### src/rtl/grf_write_arbiter.sv
// Shares the register file's single write port between the writeback stage (fixed priority)
// and a small FIFO of mult/div results; also keeps a busy map that stalls decode on pending results.
module grf_write_arbiter #(
  parameter int DEPTH = 2
) (
  input  logic        clk,
  input  logic        reset,
  input  logic        pipe_we,
  input  logic [4:0]  pipe_a3,
  input  logic [31:0] pipe_data,
  input  logic [31:0] pipe_pc,
  input  logic        md_valid,
  output logic        md_ready,
  input  logic [4:0]  md_a3,
  input  logic [31:0] md_data,
  input  logic [31:0] md_pc,
  input  logic        md_issue,
  input  logic [4:0]  md_issue_a3,
  input  logic [4:0]  rd_a1,
  input  logic [4:0]  rd_a2,
  input  logic [4:0]  rd_a3,
  output logic        busy_stall,
  output logic        grf_we,
  output logic [4:0]  grf_a3,
  output logic [31:0] grf_data,
  output logic [31:0] grf_pc
);

  localparam int PW = (DEPTH > 1) ? $clog2(DEPTH) : 1;
  localparam int CW = PW + 1;

  // Result storage is never reset; only pointers, count and the busy map are control state.
  logic [4:0]    r_fifo_a3   [DEPTH];
  logic [31:0]   r_fifo_data [DEPTH];
  logic [31:0]   r_fifo_pc   [DEPTH];
  logic [PW-1:0] r_wptr;
  logic [PW-1:0] r_rptr;
  logic [CW-1:0] r_count;
  logic [31:0]   r_busy;

  logic          w_empty;
  logic          w_full;
  logic          w_push;
  logic          w_pop;
  logic [4:0]    w_head_a3;
  logic [31:0]   w_head_data;
  logic [31:0]   w_head_pc;
  logic [31:0]   w_busy_nxt;

  function automatic logic reg_pending(input logic [31:0] map, input logic [4:0] addr);
    return (addr != 5'd0) && map[addr];
  endfunction

  assign w_empty     = (r_count == '0);
  assign w_full      = (r_count == CW'(DEPTH));
  assign md_ready    = ~w_full;
  assign w_push      = md_valid & ~w_full;
  // Writeback always wins the port; the queue drains only on cycles writeback leaves free.
  assign w_pop       = ~pipe_we & ~w_empty;
  assign w_head_a3   = r_fifo_a3[r_rptr];
  assign w_head_data = r_fifo_data[r_rptr];
  assign w_head_pc   = r_fifo_pc[r_rptr];

  always_comb begin
    grf_we   = 1'b0;
    grf_a3   = 5'd0;
    grf_data = 32'd0;
    grf_pc   = 32'd0;
    if (pipe_we) begin
      grf_we   = 1'b1;
      grf_a3   = pipe_a3;
      grf_data = pipe_data;
      grf_pc   = pipe_pc;
    end else if (!w_empty) begin
      grf_we   = 1'b1;
      grf_a3   = w_head_a3;
      grf_data = w_head_data;
      grf_pc   = w_head_pc;
    end
  end

  // A new issue to the same register outranks the retiring older result.
  always_comb begin
    w_busy_nxt = r_busy;
    if (w_pop) begin
      w_busy_nxt[w_head_a3] = 1'b0;
    end
    if (md_issue && (md_issue_a3 != 5'd0)) begin
      w_busy_nxt[md_issue_a3] = 1'b1;
    end
    w_busy_nxt[0] = 1'b0;
  end

  assign busy_stall = reg_pending(r_busy, rd_a1) |
                      reg_pending(r_busy, rd_a2) |
                      reg_pending(r_busy, rd_a3);

  always_ff @(posedge clk) begin
    if (w_push && !reset) begin
      r_fifo_a3[r_wptr]   <= md_a3;
      r_fifo_data[r_wptr] <= md_data;
      r_fifo_pc[r_wptr]   <= md_pc;
    end
  end

  always_ff @(posedge clk) begin
    if (reset) begin
      r_wptr  <= '0;
      r_rptr  <= '0;
      r_count <= '0;
      r_busy  <= '0;
    end else begin
      r_busy <= w_busy_nxt;
      if (w_push) begin
        r_wptr <= r_wptr + PW'(1);
      end
      if (w_pop) begin
        r_rptr <= r_rptr + PW'(1);
      end
      case ({w_push, w_pop})
        2'b10:   r_count <= r_count + CW'(1);
        2'b01:   r_count <= r_count - CW'(1);
        default: r_count <= r_count;
      endcase
    end
  end

endmodule

### config.mk
export PLATFORM = asap7
export DESIGN_NAME = grf_write_arbiter
export DESIGN_NICKNAME = d
export VERILOG_FILES = /design/src/rtl/grf_write_arbiter.sv
export SDC_FILE = /design/constraint.sdc
export NUM_CORES = 1
export LEC_CHECK = 0
export BUFFER_PORTS_ARGS = -buffer_cell BUFx2_ASAP7_75t_R
export CORE_UTILIZATION = 35
export CORNER = TC
export CTS_CLUSTER_SIZE = 24
export DETAILED_ROUTE_END_ITERATION = 7
export PLACE_DENSITY = 0.63
export SYNTH_ARGS = -nofsm -noshare
export SYNTH_HDL_FRONTEND = slang
export SYNTH_SLANG_ARGS = --single-unit
### constraint.sdc
# times in ps, capacitances in fF
create_clock -name clk -period 285 [get_ports clk]
set_input_delay 14.25 -clock clk [delete_from_list [all_inputs] [get_ports clk]]
set_output_delay 14.25 -clock clk [all_outputs]
set_load 5 [all_outputs]
==> results of run 1 <==
==> routing by layer <==
layer,global-route usage,share of wire,up-vias
M2,0.202,0.36,6272
M7,0,0,-
M6,0,0,0
M4,0.0370,0.11,162
M3,0.192,0.49,791
M1,-,-,4795
M5,0.0288,0.042,0
==> power groups by stage <==
stage	registers [W]	clock network [W]	logic, W
detailed placement	0.00125	0	0.000862
finish	0.00126	0.000750	0.00124
CTS	0.00124	0.000756	0.00115
floorplan	0.00123	0	0.000725
global placement	0.00125	0	0.000862
global route	0.00127	0.000776	0.00129
==> registers in the layout, summed over array words and instances (netlist names), named ones only <==
name         count
r_rptr           1
r_fifo_a3       10
r_busy          31
r_count          2
r_wptr           1
r_fifo_pc       64
r_fifo_data     64
==> metrics by stage <==
stage / TNS, ps / util
finish: -3831 / 0.524
global route: -4831 / 0.524
CTS: -3190 / 0.505
detailed placement: 0 / 0.402
global placement: 0 / 0.402
floorplan: 0 / -
==> layout make-up <==
class / instances / area, µm² / area share
clock buffer: 27 / 6.08 / 0.0312
clock inverter: 5 / 0.729 / 0.00374
inverter: 47 / 2.14 / 0.0110
multi-input combinational: 757 / 75.9 / 0.390
sequential: 174 / 50.8 / 0.261
tap: 142 / 4.14 / 0.0213
timing repair buffer: 636 / 54.9 / 0.282
timing repair inverter: 1 / 0.0875 / 0.000449
==> worst min-delay path by stage <==
| stage | to | slack, ps | depth (start not counted) |
|---|---|---|---|
| 2_1_floorplan | r_fifo_a3[0][0] | 22 | 1 |
| 3_3_place_gp | r_fifo_pc[0][23] | 41 | 2 |
| 3_5_place_dp | r_fifo_data[1][17] | 41 | 2 |
| 4_1_cts | r_fifo_data[1][23] | -50 | 2 |
| 5_1_grt | r_fifo_pc[1][22] | 0.6 | 5 |
| 6_report | r_fifo_pc[0][21] | 5 | 5 |
==> cell families (layout without fill, tap and decap cells) <==
kind of cell / after synthesis / after routing / share of synthesized area
xor+xnor: 4 / 4 / 0.00484
compound gates: 351 / 351 / 0.267
simple gates: 402 / 402 / 0.266
buf+inv: 122 / 716 / 0.0795
flops: 174 / 174 / 0.383
==> cells in the final DEF, fill, tap and decap left out, types with 6 or more instances in the layout <==
master,count
INVx1,45
BUFx10,21
BUFx3,101
AND3x1,8
BUFx12f,25
NAND2x2,70
NOR2x1,170
AND2x2,6
OA211x2,45
AO32x1,66
NAND2x1,111
DFFHQNx1,172
AO21x1,181
OR3x1,19
BUFx2,491
OA21x2,42
BUFx6f,15
==> repair_timing <==
item,4_1_cts,5_1_grt
gates cloned,9,7
resized for setup,170,88
setup endpoints to repair,70,163
hold endpoints to repair,172,54
pin swaps,46,43
hold buffers,293,32
setup buffers,31,13
==> worst max-delay path: cells and delay by family, from the launching register on <==
kind / cells / cell delay, ps
buffers and inverters: 1 / 24
AND/OR/NAND/NOR: 2 / 42
AO/OA/AOI/OAI: 4 / 118
flip-flops: 1 / 69
==> key figures, run 1 <==
Run status
  – Outcome: finished, violations left
  – Failing checks: negative setup slack

Timing
  – Pins Over Slew Limit: 0
  – Highest Clock Rate: 2820 MHz
  – Hold Vio Cnt, Final: 0
  – Minimum clock period: 354 ps
  – Final worst slack: -69.1 ps
  – RSZ-0062 raised after global routing: true
  – Hold Slack: 4.56 ps
  – Final Cycle Share: 1.24
  – Slew HR: 0.398
  – Setup violators final: 108
  – Skew final: 5.33 ps
  – Worst Tran Pin Value: 193 ps

Drt
  – WL M4: 408 µm
  – Drt wl/cell: 2.12 µm
  – DRC viols: 0
  – Average vias per placed instance: 6.72
  – WL M2: 1.35 mm
  – WL final: 3.79 mm
  – Via count: 12.0k
  – M3 WL post-DR: 1.88 mm
  – Routed Antenna Nets: 0
  – DRT iter0 DRCs: 276
  – Drt pass-1 iters: 4

Synth
  – Sequential share of the synthesized area: 0.383
  – Dominant cell type by area after synthesis: DFFHQNx1
  – Synth top area cells: DFFHQNx1, AO21x1, NAND2x1, NOR2x1, AO32x1
  – Most frequent cells after synthesis: AO21x1, NAND2x1, DFFHQNx1
  – Ys async rst share: 0
  – Count leader, synth: AO21x1
  – Synth Warn #: 1
  – Syn Area/Cell: 0.126 µm²
  – Top_reg_cell synth: DFFHQNx1
  – Yosys reg bits: 174
  – Post-synthesis cell count: 1053
  – Synth top area share: 0.383
  – Synth cell types: 28
  – Syn_nets: 1216
  – Synth Cell Area: 133 µm²

Critical path
  – Register-to-Register Setup Slack: -18 ps
  – R2r startpoint: r_count[0]
  – Critical Setup Path Class: reg -> out
  – Critical Path Sink Type: output port
  – Crit path largest cell delay: 69 ps
  – Worst setup path end: busy_stall
  – Data required, critical path: 271 ps
  – Worst EP arrival: 340 ps
  – Critical-path cell list: NAND2x1 > OA211x2 > OR3x1 > AO21x1 > AO32x1 > AO221x1 > BUFx3
  – Critical path's slowest cell: DFFHQNx1
  – Reg2Reg Depth: 7
  – Worst Setup SP: r_busy[17]
  – CP startpoint kind: register
  – R2r endpoint: r_fifo_data[0][27]
  – Critical path fanouts, max: 4

Hold path
  – Hold path startpoint: md_pc[21]
  – Hold Crit Class: in -> reg

Floorplan
  – IO Pins: 235
  – Die Wd: 21.5 µm
  – Core area: 372 µm²
  – Row cnt: 71
  – Die area: 460 µm²
  – Initial Utilization: 0.357
  – Die height: 21.5 µm

Layout
  – Final Non-Filler Cells: 1789
  – Fin area: 195 µm²
  – Final nets: 1797
  – Ant. Diodes: 0
  – Fillers: 1745
  – Share of post-route cells with drive strength above 1: 0.524
  – Area grow syn2layout: 47.0%

Global route
  – Vias in the first global route: 11.5k
  – Largest net degree at the start of global routing: 81
  – Total track usage: 0.0943
  – First-pass GRT wire length: 5.63 mm
  – Total grt overflow: 0

Power
  – Total power: 0.00326 W
  – Clock network fraction of total power: 0.231
  – Comb power frac: 0.381
  – P_leak: 185 nW
  – Net Switching: 0.00105 W
  – Internal power: 0.00220 W
  – PD cells: 16700 nW/µm²
  – Sequential share of power: 0.388
  – VDD IR max: 5.93 mV
  – Sw frac: 0.324

CTS
  – CTS Root Cell: BUFx4
  – Max clock buf depth: 2
  – H-tree depth: 4
  – TritonCTS Buffers: 17
  – Num Clock Sinks: 174
  – CTS tree: done
  – Clock latency on the worst-skew pair: 84 ps
  – Clk pin slew, worst setup/hold paths: 18 ps

Placed design
  – DPL Wire Length: 2.32 mm
  – Setup WS pre-CTS: 14.7 ps
  – Global placement routability congestion: 0.563
  – Port Buffer Count: 234
  – Cells after DPL: 1385
  – Post-DP Area: 149 µm²

Run
  – Max-cap violations: 0
Note: power is estimated with default switching activity, not from simulation.
==> run 2: changes to the inputs <==
Settings changed: CORE_MARGIN from default to 2, SETUP_SLACK_MARGIN from default to 20.0.
==> run 2 against run 1 <==
Compared with the run above: the run still ends with negative setup slack unresolved; first-iteration DRC count is 24% higher; global-route usage down 0.74 points; sequential power about the same; clock-buffer cell count decreased by 4; sequential cell count did not move; hold slack got worse by 2.1 ps; critical path depth did not move; register-to-register slack better by 9 ps; fmax rose by 0.10%; final cell count fell by 0.50%.
==> key figures, run 2 (synthesized netlist as in run 1, its figures left out) <==
Floorplan
  – Initial Utilization: 0.357 (unchanged)
  – Die Wd: 23.5 µm (+9.3%)
  – Die height: 23.5 µm (+9.3%)
  – Row cnt: 71 (unchanged)
  – IO Pins: 235 (unchanged)
  – Die area: 550 µm² (+20%)
  – Core area: 372 µm² (unchanged)

Hold path
  – Hold path startpoint: md_issue_a3[3]
  – Hold Crit Class: in -> reg

Global route
  – Vias in the first global route: 11.3k (-1.8%)
  – Largest net degree at the start of global routing: 73 (-9.9%)
  – Total track usage: 0.0869 (-0.00743)
  – Total grt overflow: 0 (unchanged)
  – First-pass GRT wire length: 6.18 mm (+9.8%)

Layout
  – Share of post-route cells with drive strength above 1: 0.550 (+0.0261)
  – Final Util: 0.541 (+0.0174)
  – Commonest cells after routing, fill and taps aside: BUFx2, AO21x1, DFFHQNx1
  – Ant. Diodes: 0 (unchanged)
  – Commonest non-fill, non-tap cell in the layout: BUFx2
  – Final nets: 1789 (-0.45%)
  – Top Registers: r_fifo_data (64), r_fifo_pc (64), r_busy (31)
  – Area grow syn2layout: 51.8%

Timing
  – Highest Clock Rate: 2830 MHz (+0.10%)
  – Minimum clock period: 354 ps (-0.371 ps)
  – Worst Tran Pin Value: 171 ps (-22.1 ps)
  – Hold Vio Cnt, Final: 0 (unchanged)
  – Setup violators final: 86 (-20%)
  – Slew HR: 0.467 (+0.0692)
  – Final worst slack: -68.7 ps (+0.371 ps)
  – Final Cycle Share: 1.24 (-0.00130)
  – RSZ-0062 raised after global routing: true
  – Pins Over Slew Limit: 0 (unchanged)
  – Skew final: 6.37 ps (+1.04 ps)

Drt
  – DRC viols: 0 (unchanged)
  – WL final: 4.37 mm (+15%)
  – Drt wl/cell: 2.46 µm (+16%)
  – Drt pass-1 iters: 4 (unchanged)
  – DRT iter0 DRCs: 343 (+24%)
  – Via count: 12.5k (+3.7%)
  – Routed Antenna Nets: 0 (unchanged)
  – Average vias per placed instance: 7.00 (+4.2%)

Placed design
  – Port Buffer Count: 234 (unchanged)
  – DPL Wire Length: 2.66 mm (+14%)
  – Global placement routability congestion: 0.572 (+1.7%)

Run status
  – Outcome: finished, violations left
  – Failing checks: negative setup slack

Critical path
  – Critical Path Sink Type: output port
  – Critical path's slowest cell: DFFHQNx1
  – Critical Setup Path Class: reg -> out
  – Data required, critical path: 271 ps (about the same)
  – CP bufs+invs: 1 (unchanged)
  – CP delay by family, top: compound AO/OA/AOI/OAI gates
  – Critical path fanouts, max: 4 (unchanged)
  – Worst Setup SP: r_busy[17]
  – Worst EP arrival: 339 ps (about the same)
  – Crit path largest cell delay: 67 ps (-3 ps)
  – Critical-path cell list: NAND2x1 > OA211x2 > OR3x1 > AO21x1 > AO32x1 > AO221x1 > BUFx3
  – CP startpoint kind: register
  – Register-to-Register Setup Slack: -10 ps (+9 ps)

Power
  – VDD IR max: 6.36 mV (+7.2%)
  – PD cells: 16000 nW/µm² (-4.0%)
  – P_leak: 201 nW (+8.6%)
  – Total power: 0.00323 W (-0.82%)

CTS
  – H-tree depth: 4 (unchanged)
  – Num Clock Sinks: 174 (unchanged)
  – Max clock buf depth: 2 (unchanged)
  – CTS Root Cell: BUFx4
  – Clk pin slew, worst setup/hold paths: 18 ps (about the same)
  – TritonCTS Buffers: 17 (unchanged)
  – CTS tree: done
  – Clock latency on the worst-skew pair: 86 ps (+2 ps)

Run
  – Max-cap violations: 0 (unchanged)
## run 2: per-layer routing
metal	wire length, µm	up-vias	part of all wire	track usage
M7	0	-	0	0
M2	1480	6618	0.34	0.179
M1	-	4778	-	-
M3	2140	905	0.49	0.175
M5	210	2	0.048	0.0293
M4	547	157	0.13	0.0405
M6	0	0	0	0
## run 2: cell type report
cell class | count | area [µm²]
clock inverters | 8 | 0.991
fillers | 1687 | 170
repair inverters | 1 | 0.146
inverters | 47 | 2.26
repair buffers | 628 | 59.4
multi-input cells | 757 | 78.7
flip-flops and latches | 174 | 50.8
clock buffers | 23 | 4.84
well taps | 142 | 4.14
## run 2: worst register-to-register path: stages (launching register included)
cell and delay [ps]:
DFFHQNx3 76, BUFx12f 29, BUFx12f 24, AND2x4 20
AOI21x1 26, BUFx3 27, AND3x4 30, AO21x1 20
OA21x2 22, NOR2x1 9
## run 2: worst paths after layout
| path | cells after the start | to |
|---|---|---|
| worst max-delay path | 7 | busy_stall |
| worst min-delay path | 5 | r_busy[18] |
| worst max register to register | 9 | r_busy[16] |
| worst min register to register | 2 | r_fifo_a3[1][0] |
## run 2: stage by stage
stage	hold slack, ps	setup WS, ps	setup TNS [ps]	instance area [µm²]	instances
detailed placement	40.9	10.4	0	150	1397
CTS	0.0358	-70.7	-2443	190	1737
global placement	40.7	12.4	0	150	1397
floorplan	22.4	23.9	0	133	1053
global route	0.117	-80.7	-3725	201	1780
finish	2.42	-68.7	-2882	201	1780
## run 2: what timing repair did
item,in CTS,in global routing
hold endpoints to repair,172,13
setup buffers,26,17
hold buffers,264,8
pin swaps,58,44
gates resized for setup,237,118
setup endpoints to repair,196,234
cloned,19,18
## run 2: report_power, final
group          total (W)  switching, W  internal [W]
Clock           0.000663      0.000293      0.000370
Sequential       0.00127      0.000214       0.00106
Combinational    0.00129      0.000578      0.000715
==> run 3: changes to the inputs <==
Clock period 285 ps to 330 ps, I/O delays scaled along.
==> run 3 against run 2 <==
Compared with the run above: clock skew shrank 1.4 ps; the run still ends with negative setup slack unresolved; sequential cell count is the same; design area shrank 2.7%; final cell count grew 1.1%; clock-buffer cell count grew 1; critical path type unchanged; clock power shrank 13%; setup slack gained 37 ps.
==> key figures, run 3 (synthesized netlist as in run 1, its figures left out) <==
CTS
  – Clock latency on the worst-skew pair: 85 ps (-2 ps)
  – TritonCTS Buffers: 17 (unchanged)
  – Num Clock Sinks: 174 (unchanged)
  – CTS tree: done
  – H-tree depth: 4 (unchanged)
  – Max clock buf depth: 2 (unchanged)
  – CTS Root Cell: BUFx4
  – Clk pin slew, worst setup/hold paths: 18 ps (about the same)

Drt
  – DRC viols: 0 (unchanged)
  – Drt wl/cell: 2.36 µm (-3.9%)
  – DRT iter0 DRCs: 324 (-5.5%)
  – WL final: 4.25 mm (-2.8%)
  – Drt pass-1 iters: 4 (unchanged)
  – Via count: 12.3k (-1.3%)
  – Average vias per placed instance: 6.83 (-2.4%)
  – Routed Antenna Nets: 0 (unchanged)

Placed design
  – DPL Wire Length: 2.52 mm (-5.0%)
  – Global placement routability congestion: 0.568 (-0.79%)
  – Port Buffer Count: 234 (unchanged)
  – Setup WS pre-CTS: 35.2 ps (+24.8 ps)
  – Post-DP Area: 148 µm² (-1.9%)

Timing
  – Setup violators final: 60 (-30%)
  – Pins Over Slew Limit: 0 (unchanged)
  – TNS Setup: -415 ps (+2466 ps)
  – Slew HR: 0.449 (-0.0185)
  – Minimum clock period: 361 ps
  – Worst Tran Pin Value: 176 ps (+5.93 ps)
  – Skew final: 4.98 ps (-1.39 ps)
  – Final worst slack: -31.2 ps (+37.5 ps)
  – Hold Vio Cnt, Final: 0 (unchanged)
  – Final Cycle Share: 1.09
  – Highest Clock Rate: 2770 MHz
  – RSZ-0062 raised after global routing: true

Critical path
  – Crit path largest cell delay: 65 ps (about the same)
  – Critical Setup Path Class: reg -> out
  – Critical path's slowest cell: DFFHQNx1
  – Data required, critical path: 314 ps (+43 ps)
  – CP startpoint kind: register
  – Critical-path cell list: BUFx3 > NAND2x1 > OA211x2 > OA33x2 > AO21x1 > AO221x1 > BUFx3
  – Worst EP arrival: 345 ps (+5 ps)
  – Critical Path Sink Type: output port
  – Most frequent CP cell: BUFx3
  – Critical path fanouts, max: 3 (-1)

Run status
  – Failing checks: negative setup slack
  – Outcome: finished, violations left

Layout
  – Commonest cells after routing, fill and taps aside: BUFx2, AO21x1, DFFHQNx1
  – Fin area: 196 µm² (-2.7%)
  – Commonest non-fill, non-tap cell in the layout: BUFx2
  – Top Registers: r_fifo_data (64), r_fifo_pc (64), r_busy (31)
  – Ant. Diodes: 0 (unchanged)
  – Area grow syn2layout: 47.8%
  – Fillers: 1700 (+0.77%)
  – Final Util: 0.527 (-0.0144)
  – Final nets: 1808 (+1.1%)
  – Share of post-route cells with drive strength above 1: 0.516 (-0.0344)

Floorplan
  – Initial Utilization: 0.357 (unchanged)
  – Die area: 550 µm² (unchanged)
  – Die Wd: 23.5 µm (unchanged)
  – Die height: 23.5 µm (unchanged)
  – Row cnt: 71 (unchanged)
  – IO Pins: 235 (unchanged)
  – Core area: 372 µm² (unchanged)

Global route
  – Total track usage: 0.0816 (-0.00525)
  – Largest net degree at the start of global routing: 139 (+90%)
  – First-pass GRT wire length: 5.83 mm (-5.7%)
  – Vias in the first global route: 11.1k (-1.7%)
  – Total grt overflow: 0 (unchanged)

Power
  – VDD IR max: 4.79 mV (-25%)
  – P_leak: 192 nW (-4.3%)
  – PD cells: 14300 nW/µm² (-11%)

Run
  – Max-cap violations: 0 (unchanged)

Hold path
  – Hold Crit Class: in -> reg
[run 3: through the flow]
stage	hold slack, ps	instances	power, W
floorplan	24.7	1053	0.00169
global placement	42.9	1369	0.00182
detailed placement	43.1	1369	0.00182
CTS	0.0347	1737	0.00266
global route	-0.268	1800	0.00286
finish	3.66	1800	0.00279
[run 3: cell type report]
type	instances	area, µm²	share of cell area
clock buffers	24	4.91	0.0251
clock inverters	8	0.977	0.00499
inverters	47	2.16	0.0110
multi-input cells	757	74.7	0.382
flip-flops and latches	174	50.8	0.259
well taps	142	4.14	0.0211
repair buffers	647	58.0	0.296
repair inverters	1	0.102	0.000521
[run 3: power breakdown]
part	switching (W)	total (W)	internal, W	leakage, nW
combinational	0.000497	0.00113	0.000636	144
clock	0.000253	0.000575	0.000322	8.28
sequential	0.000169	0.00108	0.000914	39.8
total	0.000919	0.00279	0.00187	192
[run 3: what timing repair did]
action                                  in CTS  in global routing
endpoints found under the hold margin      172                 17
resized for setup                          172                 76
hold buffers                               290                 17
gates cloned                                14                 12
setup buffers                               32                 33
pin swaps                                   30                 22
endpoints found under the setup margin      70                130
[run 3: path summary, 6_finish.rpt]
path                                    startpoint                 end  slack [ps]  cells after the start
worst max-delay path                     r_busy[7]          busy_stall         -31                      7
worst min-delay path                     md_pc[20]    r_fifo_pc[1][20]           4                      5
worst max register to register          r_count[1]           r_busy[6]          24                     11
worst min register to register  r_fifo_data[1][20]  r_fifo_data[1][20]          74                      2
[run 3: worst max-delay path: cells and delay by family (launching register included)]
kind,cells,cell delay (ps)
flops,1,65
compound gates,4,133
simple gates,1,9
buf+inv,2,50
[run 3: layer usage]
layer  up-vias  GRT usage  wire length [µm]
M1        4817          -                 -
M2        6496      0.162              1390
M3         844      0.165              2110
M4         145     0.0425               537
M5           0     0.0290               200
M6           0          0                 0
M7           -          0                 0
